--- src/rtl/btn_event_if.sv ---
// Button-event bus between the arbiter and its producer/consumer side.
// The slave modport is the arbiter; the master modport drives pulses and ready.
interface btn_event_if #(
  parameter int N_BTN = 4,
  parameter int IDW   = 2,
  parameter int DCW   = 8
);
  logic [N_BTN-1:0] btn_pulse;
  logic             evt_valid;
  logic [IDW-1:0]   evt_id;
  logic             evt_ready;
  logic [N_BTN-1:0] pending;
  logic [DCW-1:0]   drop_cnt;
  logic             clr_drop;

  modport slave (
    input  btn_pulse, evt_ready, clr_drop,
    output evt_valid, evt_id, pending, drop_cnt
  );

  modport master (
    output btn_pulse, evt_ready, clr_drop,
    input  evt_valid, evt_id, pending, drop_cnt
  );
endinterface

--- src/rtl/btn_event_arbiter.sv ---
// Round-robin serializer of per-button one-cycle events onto a valid/ready output,
// holding one pending event per button and counting lost events.

module btn_evt_lane (
  input  logic clk,
  input  logic rst_n,
  input  logic pulse,
  input  logic grant,
  output logic pend,
  output logic drop
);
  // A pulse landing on the granted cycle is a fresh event, not a loss.
  assign drop = pulse & pend & ~grant;

  always_ff @(posedge clk or negedge rst_n) begin
    if (!rst_n) pend <= 1'b0;
    else        pend <= (pend & ~grant) | pulse;
  end
endmodule

module btn_event_arbiter #(
  parameter int N_BTN = 4,
  parameter int IDW   = 2,
  parameter int DCW   = 8
) (
  input  logic        clk,
  input  logic        rst_n,
  btn_event_if.slave  bus
);
  localparam int SW = $clog2(N_BTN + 1);
  localparam logic [0:0] ST_EMPTY = 1'b0;
  localparam logic [0:0] ST_FULL  = 1'b1;

  logic [0:0]       state;
  logic [IDW-1:0]   evt_id;
  logic [IDW-1:0]   last;
  logic [DCW-1:0]   drop_cnt;
  logic [N_BTN-1:0] pend, drop, grant;
  logic             free, found;
  logic [IDW-1:0]   gnt_idx;
  logic [IDW:0]     j;
  logic [SW-1:0]    n_drop;
  logic [DCW+SW-1:0] tot;

  assign bus.evt_valid = (state == ST_FULL);
  assign bus.evt_id    = evt_id;
  assign bus.pending   = pend;
  assign bus.drop_cnt  = drop_cnt;
  assign free          = (state == ST_EMPTY) | bus.evt_ready;

  for (genvar i = 0; i < N_BTN; i++) begin : g_lane
    btn_evt_lane u_lane (
      .clk   (clk),
      .rst_n (rst_n),
      .pulse (bus.btn_pulse[i]),
      .grant (grant[i]),
      .pend  (pend[i]),
      .drop  (drop[i])
    );
  end

  // Search last+1, last+2, ... wrapping at N_BTN; first pending bit wins.
  always_comb begin
    found   = 1'b0;
    gnt_idx = '0;
    j       = '0;
    for (int k = 1; k <= N_BTN; k++) begin
      j = {1'b0, last} + (IDW+1)'(k);
      if (j >= (IDW+1)'(N_BTN)) j = j - (IDW+1)'(N_BTN);
      if (!found && pend[j[IDW-1:0]]) begin
        found   = 1'b1;
        gnt_idx = j[IDW-1:0];
      end
    end
  end

  always_comb begin
    grant = '0;
    if (free && found) grant[gnt_idx] = 1'b1;
  end

  always_comb begin
    n_drop = '0;
    for (int i = 0; i < N_BTN; i++) n_drop = n_drop + SW'(drop[i]);
    tot = (DCW+SW)'(drop_cnt) + (DCW+SW)'(n_drop);
  end

  always_ff @(posedge clk or negedge rst_n) begin
    if (!rst_n) begin
      state  <= ST_EMPTY;
      evt_id <= '0;
      last   <= IDW'(N_BTN - 1);
    end else if (free) begin
      if (found) begin
        state  <= ST_FULL;
        evt_id <= gnt_idx;
        last   <= gnt_idx;
      end else begin
        state  <= ST_EMPTY;
      end
    end
  end

  always_ff @(posedge clk or negedge rst_n) begin
    if (!rst_n)                              drop_cnt <= '0;
    else if (bus.clr_drop)                   drop_cnt <= '0;
    else if (tot > (DCW+SW)'({DCW{1'b1}}))   drop_cnt <= '1;
    else                                     drop_cnt <= tot[DCW-1:0];
  end
endmodule
--- src/flat_wrapper.sv ---
// flat-port wrapper written by rule: the top's interface ports become plain ports
module btn_event_arbiter_flat 
#(
  parameter int N_BTN = 4,
  parameter int IDW   = 2,
  parameter int DCW   = 8
)
  (clk, rst_n, bus_btn_pulse, bus_evt_ready, bus_clr_drop, bus_evt_valid, bus_evt_id, bus_pending, bus_drop_cnt);
  btn_event_if #(.N_BTN(N_BTN), .IDW(IDW), .DCW(DCW)) bus_i ();
  input  logic clk;
  input  logic rst_n;
  input wire logic [$bits(bus_i.btn_pulse)-1:0] bus_btn_pulse;
  input wire logic [$bits(bus_i.evt_ready)-1:0] bus_evt_ready;
  input wire logic [$bits(bus_i.clr_drop)-1:0] bus_clr_drop;
  output wire logic [$bits(bus_i.evt_valid)-1:0] bus_evt_valid;
  output wire logic [$bits(bus_i.evt_id)-1:0] bus_evt_id;
  output wire logic [$bits(bus_i.pending)-1:0] bus_pending;
  output wire logic [$bits(bus_i.drop_cnt)-1:0] bus_drop_cnt;
  assign bus_i.btn_pulse = bus_btn_pulse;
  assign bus_i.evt_ready = bus_evt_ready;
  assign bus_i.clr_drop = bus_clr_drop;
  assign bus_evt_valid = bus_i.evt_valid;
  assign bus_evt_id = bus_i.evt_id;
  assign bus_pending = bus_i.pending;
  assign bus_drop_cnt = bus_i.drop_cnt;
  btn_event_arbiter #(.N_BTN(N_BTN), .IDW(IDW), .DCW(DCW)) u_core (.clk(clk), .rst_n(rst_n), .bus(bus_i));
endmodule
--- config.mk ---
export PLATFORM = ihp-sg13g2
export DESIGN_NAME = btn_event_arbiter_flat
export DESIGN_NICKNAME = d
export VERILOG_FILES = /design/src/rtl/btn_event_if.sv /design/src/rtl/btn_event_arbiter.sv /design/src/flat_wrapper.sv
export SDC_FILE = /design/constraint.sdc
export NUM_CORES = 1
export LEC_CHECK = 0
export BUFFER_PORTS_ARGS = -buffer_cell sg13g2_buf_2
export CAP_MARGIN = 20
export CORE_MARGIN = 20
export CORE_UTILIZATION = 45
export CTS_CLUSTER_DIAMETER = 150
export CTS_CLUSTER_SIZE = 7
export DETAILED_ROUTE_END_ITERATION = 10
export PLACE_DENSITY = 0.66
export SETUP_SLACK_MARGIN = 0.3
export SYNTH_ARGS = -nofsm -noshare
export SYNTH_HDL_FRONTEND = slang
export SYNTH_SLANG_ARGS = --single-unit
--- constraint.sdc ---
create_clock -name clk -period 2 [get_ports clk]
set_input_delay 0 -clock clk [delete_from_list [all_inputs] [get_ports clk]]
set_output_delay 0 -clock clk [all_outputs]
set_load 0.05 [all_outputs]
### After elaboration in Yosys (flattened, before gate mapping)

Cells that the tools add are included.

| storage, ports and cells | value |
|---|---|
| flip-flop bits (word level) | 17 |
| output and inout bits | 15 |
| logic and storage cells | 88 |

| operators by class | value |
|---|---|
| add/sub/neg operators | 12 |
| $lt $le $gt $ge | 11 |
| muxes and demuxes | 26 |
| bitwise operators | 22 |
| reductions and logical operators | 9 |

Operators with widths:

| operator | number |
|---|---|
| $mux W2 | 8 |
| $mux W8 | 2 |
| $lt A2 B3 Y1 const B | 5 |
| $and A1 B1 Y1 | 12 |
| $ge A3 B3 Y1 const B | 4 |
| $gt A11 B8 Y1 const B | 1 |
| $mux W1 | 10 |
| $add A8 B3 Y9 | 1 |
| $bmux W1 S2 | 4 |
| $sub A2 B1 Y2 const B | 4 |
| $add A2 B2 Y3 const B | 2 |
| $add A3 B1 Y3 | 2 |
| $logic_and A1 B1 Y1 | 5 |
| $not A1 Y1 | 5 |
| $or A1 B1 Y1 | 5 |
| $mux W4 | 1 |
| $add A2 B1 Y3 const B | 1 |
| $add A2 B3 Y3 const B | 1 |
| $logic_not A1 Y1 | 3 |
| $add A1 B1 Y2 | 1 |
| $demux W1 S2 | 1 |
| $ge A2 B1 Y1 const B | 1 |
| $reduce_and A2 Y1 | 1 |

### Longest topological paths before layout

| logic depth | value |
|---|---|
| depth in word-level cells | 29 |
| gate-level depth with buffers | 10 |
| depth with buffers taken out | 8 |

### Hierarchy

A second synthesis with hierarchy kept.

| second synthesis, totals | value |
|---|---|
| cell total of the unflattened synthesis | 124 |
| area, all modules | 1990.3 sq um |

By module, submodules not included:

| module | instances | cells an instance | area an instance (sq um) | seq. area each (sq um) |
|---|---|---|---|---|
| btn_event_arbiter | 1 | 104 | 1642.0 | 636.9 |
| btn_evt_lane | 4 | 5 | 87.1 | 49.0 |

### Worst setup path after synthesis

No wires, ideal clock.

| timing | value |
|---|---|
| path type | register to register |
| from | register u_core.g_lane[1].u_lane.pend |
| to | register u_core.drop_cnt[2], in the netlist u_core.bus.drop_cnt[2] |
| library setup time | 0.117 ns |
| arrival | 1.590 ns |
| slack | 0.294 ns |
| cell stages (with the launch flop) | 10 |
| period minus slack after synthesis | 1.706 ns |
| cell sequence | dfrbpq_1 or2_1 a221oi_1 buf_4 o21ai_1 a221oi_1 a21oi_1 nor4_2 mux2_2 and2_1 |

| on the way | value |
|---|---|
| longest elaborated chain between the ends | 26 |
| elaborated cells between the ends (all ways) | 45 |

RTL lines:

| element | line | RTL |
|---|---|---|
| from (decl) | btn_event_arbiter.sv:9 | `output logic pend,` |
| from (signal assigned) | btn_event_arbiter.sv:17 | `else pend <= (pend & ~grant) \| pulse;` |
| $bmux W1 S2 | btn_event_arbiter.sv:70 | `if (!found && pend[j[IDW-1:0]]) begin` |
| $mux W1 (implied by the code) | btn_event_arbiter.sv:70 |  |
| $mux W1 | btn_event_arbiter.sv:70 |  |
| $logic_not A1 Y1 | btn_event_arbiter.sv:70 |  |
| $logic_and A1 B1 Y1 | btn_event_arbiter.sv:70 |  |
| $mux W1 | btn_event_arbiter.sv:70 |  |
| $logic_not A1 Y1 | btn_event_arbiter.sv:70 |  |
| $logic_and A1 B1 Y1 | btn_event_arbiter.sv:70 |  |
| (+10 left out) | -- |  |
| $and A1 B1 Y1 | btn_event_arbiter.sv:13 | `assign drop = pulse & pend & ~grant;` |
| $add A1 B1 Y2 | btn_event_arbiter.sv:84 | `for (int i = 0; i < N_BTN; i++) n_drop = n_drop + SW'(drop[i]);` |
| $add A3 B1 Y3 | btn_event_arbiter.sv:84 |  |
| $add A3 B1 Y3 (*) | btn_event_arbiter.sv:84 |  |
| $add A8 B3 Y9 (*) | btn_event_arbiter.sv:85 | `tot = (DCW+SW)'(drop_cnt) + (DCW+SW)'(n_drop);` |
| $gt A11 B8 Y1 | btn_event_arbiter.sv:107 | `else if (tot > (DCW+SW)'({DCW{1'b1}})) drop_cnt <= '1;` |
| $mux W8 (*) | btn_event_arbiter.sv:107 |  |
| $mux W8 (*) | btn_event_arbiter.sv:106 | `else if (bus.clr_drop) drop_cnt <= '0;` |
| to (signal assigned) | btn_event_arbiter.sv:108 | `else drop_cnt <= tot[DCW-1:0];` |
| to (decl) | btn_event_arbiter.sv:37 | `logic [DCW-1:0] drop_cnt;` |

Mark *: on every way between the ends. The rest lies on a longest branch, timed or not. The select of a mux whose other input is x is not followed.
A chain may end at the register's enable or synchronous reset.

### Final worst setup path

| timing | value |
|---|---|
| from | register u_core.g_lane[1].u_lane.pend |
| to | register u_core.drop_cnt[4], in the netlist u_core.bus.drop_cnt[4] |

The elaborated chain is that of the path after synthesis.

==> impl_metrics.ini <==
[critical_path]
required_ps = 2060
r2r_cells = 12
end_kind = flip-flop
crit_path_start = u_core.g_lane[1].u_lane.pend
crit_arrival_ps = 1760
rrSetupSlack_ps = 300
crit_path_start_kind = flip-flop
reg2reg_from = u_core.g_lane[1].u_lane.pend
endpoint = u_core.bus.drop_cnt[4]
r2r_end = u_core.bus.drop_cnt[4]
crit_path_max_fanout = 7
path_class = reg2reg

[routing]
drt-total-wl_um = 5500
drc = 0
detail_route.wl_per_cell_um = 23.7
via_per_inst = 6.58
metal3_length_um = 2480
drt_iter0_drc = 96
postRouteAntennaNets = 0
vias = 1527
drt-metal2-wl_um = 2700
drt_first_pass_iters = 4
wl_metal4_um = 316

[timing]
slew_viol_final = 0
rsz0062_at_grt = true
period_needed_ps = 1700
worst_slack_ps = 298
tightest_slew_ps = 229
fin_setup_tns_ps = 0
fin_skew_ps = 4.27
timing.final.crit_share_pct = 85.1
fmax_mhz = 588
setup_viol = 0
drv_fanout = 0
timing.final.hold_violations = 0
max_slew_margin_pct = 90.9

[global_routing]
antenna_found_initial = 0
grt_pass1_vias = 1449
grt_max_degree = 9
grt-ovfl-total = 0
grt_pass1_wl_um = 8690
grtUsageTotal_pct = 6.20

[yosys]
syn_inst = 177
yosysSeqAreaShare_pct = 34.5
ys_ff_latch = 17
avgSynthCellArea_um2 = 13.6
synthTopCellsByArea = dfrbpq_1, a221oi_1, nand2_1
ys.warnings.count = 1
synth_ff_type = dfrbpq_1
yosysTopAreaCell = dfrbpq_1
syn-cell-area_um2 = 2410
synth_top_area_share_pct = 34.5
syn_nets = 185
ys_types = 33

[floorplanning]
io_pins = 23
nWellTaps = 0
coreArea_um2 = 4960
rows = 18
dieArea_um2 = 12800
die_w_um = 113
die_h_um = 113
initial_core_util_pct = 48.6

[final_layout]
nets = 239
fin_util_pct = 59.1
layout-drive-gt1-share_pct = 21.1
antenna_cells = 0
syn_to_final_growth_pct = 21.7
nFillCells = 266

[pwr]
power-per-cell-area_nw_per_um2 = 628
power.leakage_nw = 144
peakVddDrop_uv = 6250

[run_status]
status = complete, no violations

[clock_network]
root_buffer = buf_4
ctsHtreeMaxLevel = 2
cts_buffers = 5
clk_latency_ps = 190
clk_path_buf_depth = 2
clkTransAtPathRegs_ps = 40
cts_tree = built
clock-sinks = 17

[place]
io_buffers = 22
gp_congestion = 0.481
hpwlAfterDp_um = 3900
preCtsSetupSlack_ps = 115

[flow_run]
cap_violations = 0

[min_path]
hold_class = in2async
==> metrics by stage <==
step                      cells  area, µm²  hold WS, ps  power [mW]
after floorplan             177       2410         97.0        1.34
after global placement      198       2580          174        1.51
after detailed placement    198       2580          175        1.51
after CTS                   224       2860         13.5        1.77
after global routing        232       2930         8.93        1.97
final                       232       2930         12.2        1.84
==> critical path, stage by stage, from the launching register on <==
cell      delay (ps)
dfrbpq_2         210
buf_1             80
nor4_2           160
buf_1            130
nor2_1            60
or4_1            210
o21ai_1           70
nor3_1            70
nor4_2           190
buf_2            140
buf_1             80
a21oi_2           60
nor3_2            90
==> state kept, by name, summed over array words and instances (netlist names) <==
name,count
u_core.last,2
u_core.bus.evt_valid,1
u_core.g_lane.u_lane.pend,4
u_core.bus.drop_cnt,8
u_core.bus.evt_id,2
==> per-layer routing <==
metal	part of all wire [%]	global-route usage, %	up-vias
Metal4	5.7	0	0
Metal1	-	-	757
Metal3	45	9.67	70
Metal2	49	15.9	700
Metal5	0	0	-
==> kinds of logic after synthesis <==
kind of cell / Yosys count / share of synthesized area (%)
buffers and inverters: 20 / 6.47
xor gates and xnor gates: 2 / 1.20
DFF: 17 / 34.5
and+or+nand+nor: 90 / 34.4
AOI/OAI and AO/OA: 45 / 21.1
muxes: 3 / 2.33
==> how the worst min path moves through the flow <==
stage | from | to | slack, ps | cells after the start
2_1_floorplan | rst_n | u_core.bus.drop_cnt[0] | 100 | 0
3_3_place_gp | bus_btn_pulse[1] | u_core.g_lane[1].u_lane.pend | 170 | 2
3_5_place_dp | bus_btn_pulse[1] | u_core.g_lane[1].u_lane.pend | 180 | 2
4_1_cts | rst_n | u_core.bus.drop_cnt[0] | 10 | 1
5_1_grt | rst_n | u_core.bus.drop_cnt[0] | 9 | 1
6_report | rst_n | u_core.bus.drop_cnt[2] | 10 | 1
==> layout by cell type (no fill, tap or decap), types with 9 or more instances in the layout <==
master / instances
buf_1: 26
nand3_1: 12
and2_1: 9
a21o_1: 9
a21oi_1: 11
buf_2: 28
inv_1: 11
nand2_1: 20
dfrbpq_1: 12
nor2_1: 14
a221oi_1: 10
o21ai_1: 9
==> cells in the mapped netlist (all sizes together), types with 2 or more instances <==
library cell	n
and2	9
nand3	12
buf	12
nor2	15
or2	3
a221oi	10
and3	3
nand2	21
a21o	9
or4	2
o21ai	9
inv	8
xnor2	2
nor3	8
nor4	4
mux2	3
a22oi	4
nand2b	7
dfrbpq	17
a21oi	13
nand4	3
==> timing repair <==
action	CTS	global route
endpoints found under the hold margin	4	0
hold buffers	4	0
pin swaps	12	11
endpoints found under the setup margin	8	8
resized for setup	6	4
setup buffers	14	8
==> power breakdown <==
| group | total (mW) | internal, mW | switching, mW |
|---|---|---|---|
| clock network | 0.184 | 0.0964 | 0.0877 |
| registers | 0.659 | 0.586 | 0.0733 |
| logic | 0.998 | 0.404 | 0.594 |
| total | 1.84 | 1.09 | 0.755 |
==> cell type report <==
class | count | area (µm²) | area share (%)
Clock inverter | 3 | 16.3 | 0.557
Timing Repair Buffer | 59 | 523 | 17.8
Inverter | 8 | 43.5 | 1.48
Sequential cell | 17 | 842 | 28.7
Clock buffer | 5 | 72.6 | 2.47
Multi-Input combinational cell | 140 | 1440 | 49.0
Note: power is estimated with default switching activity, not from simulation.
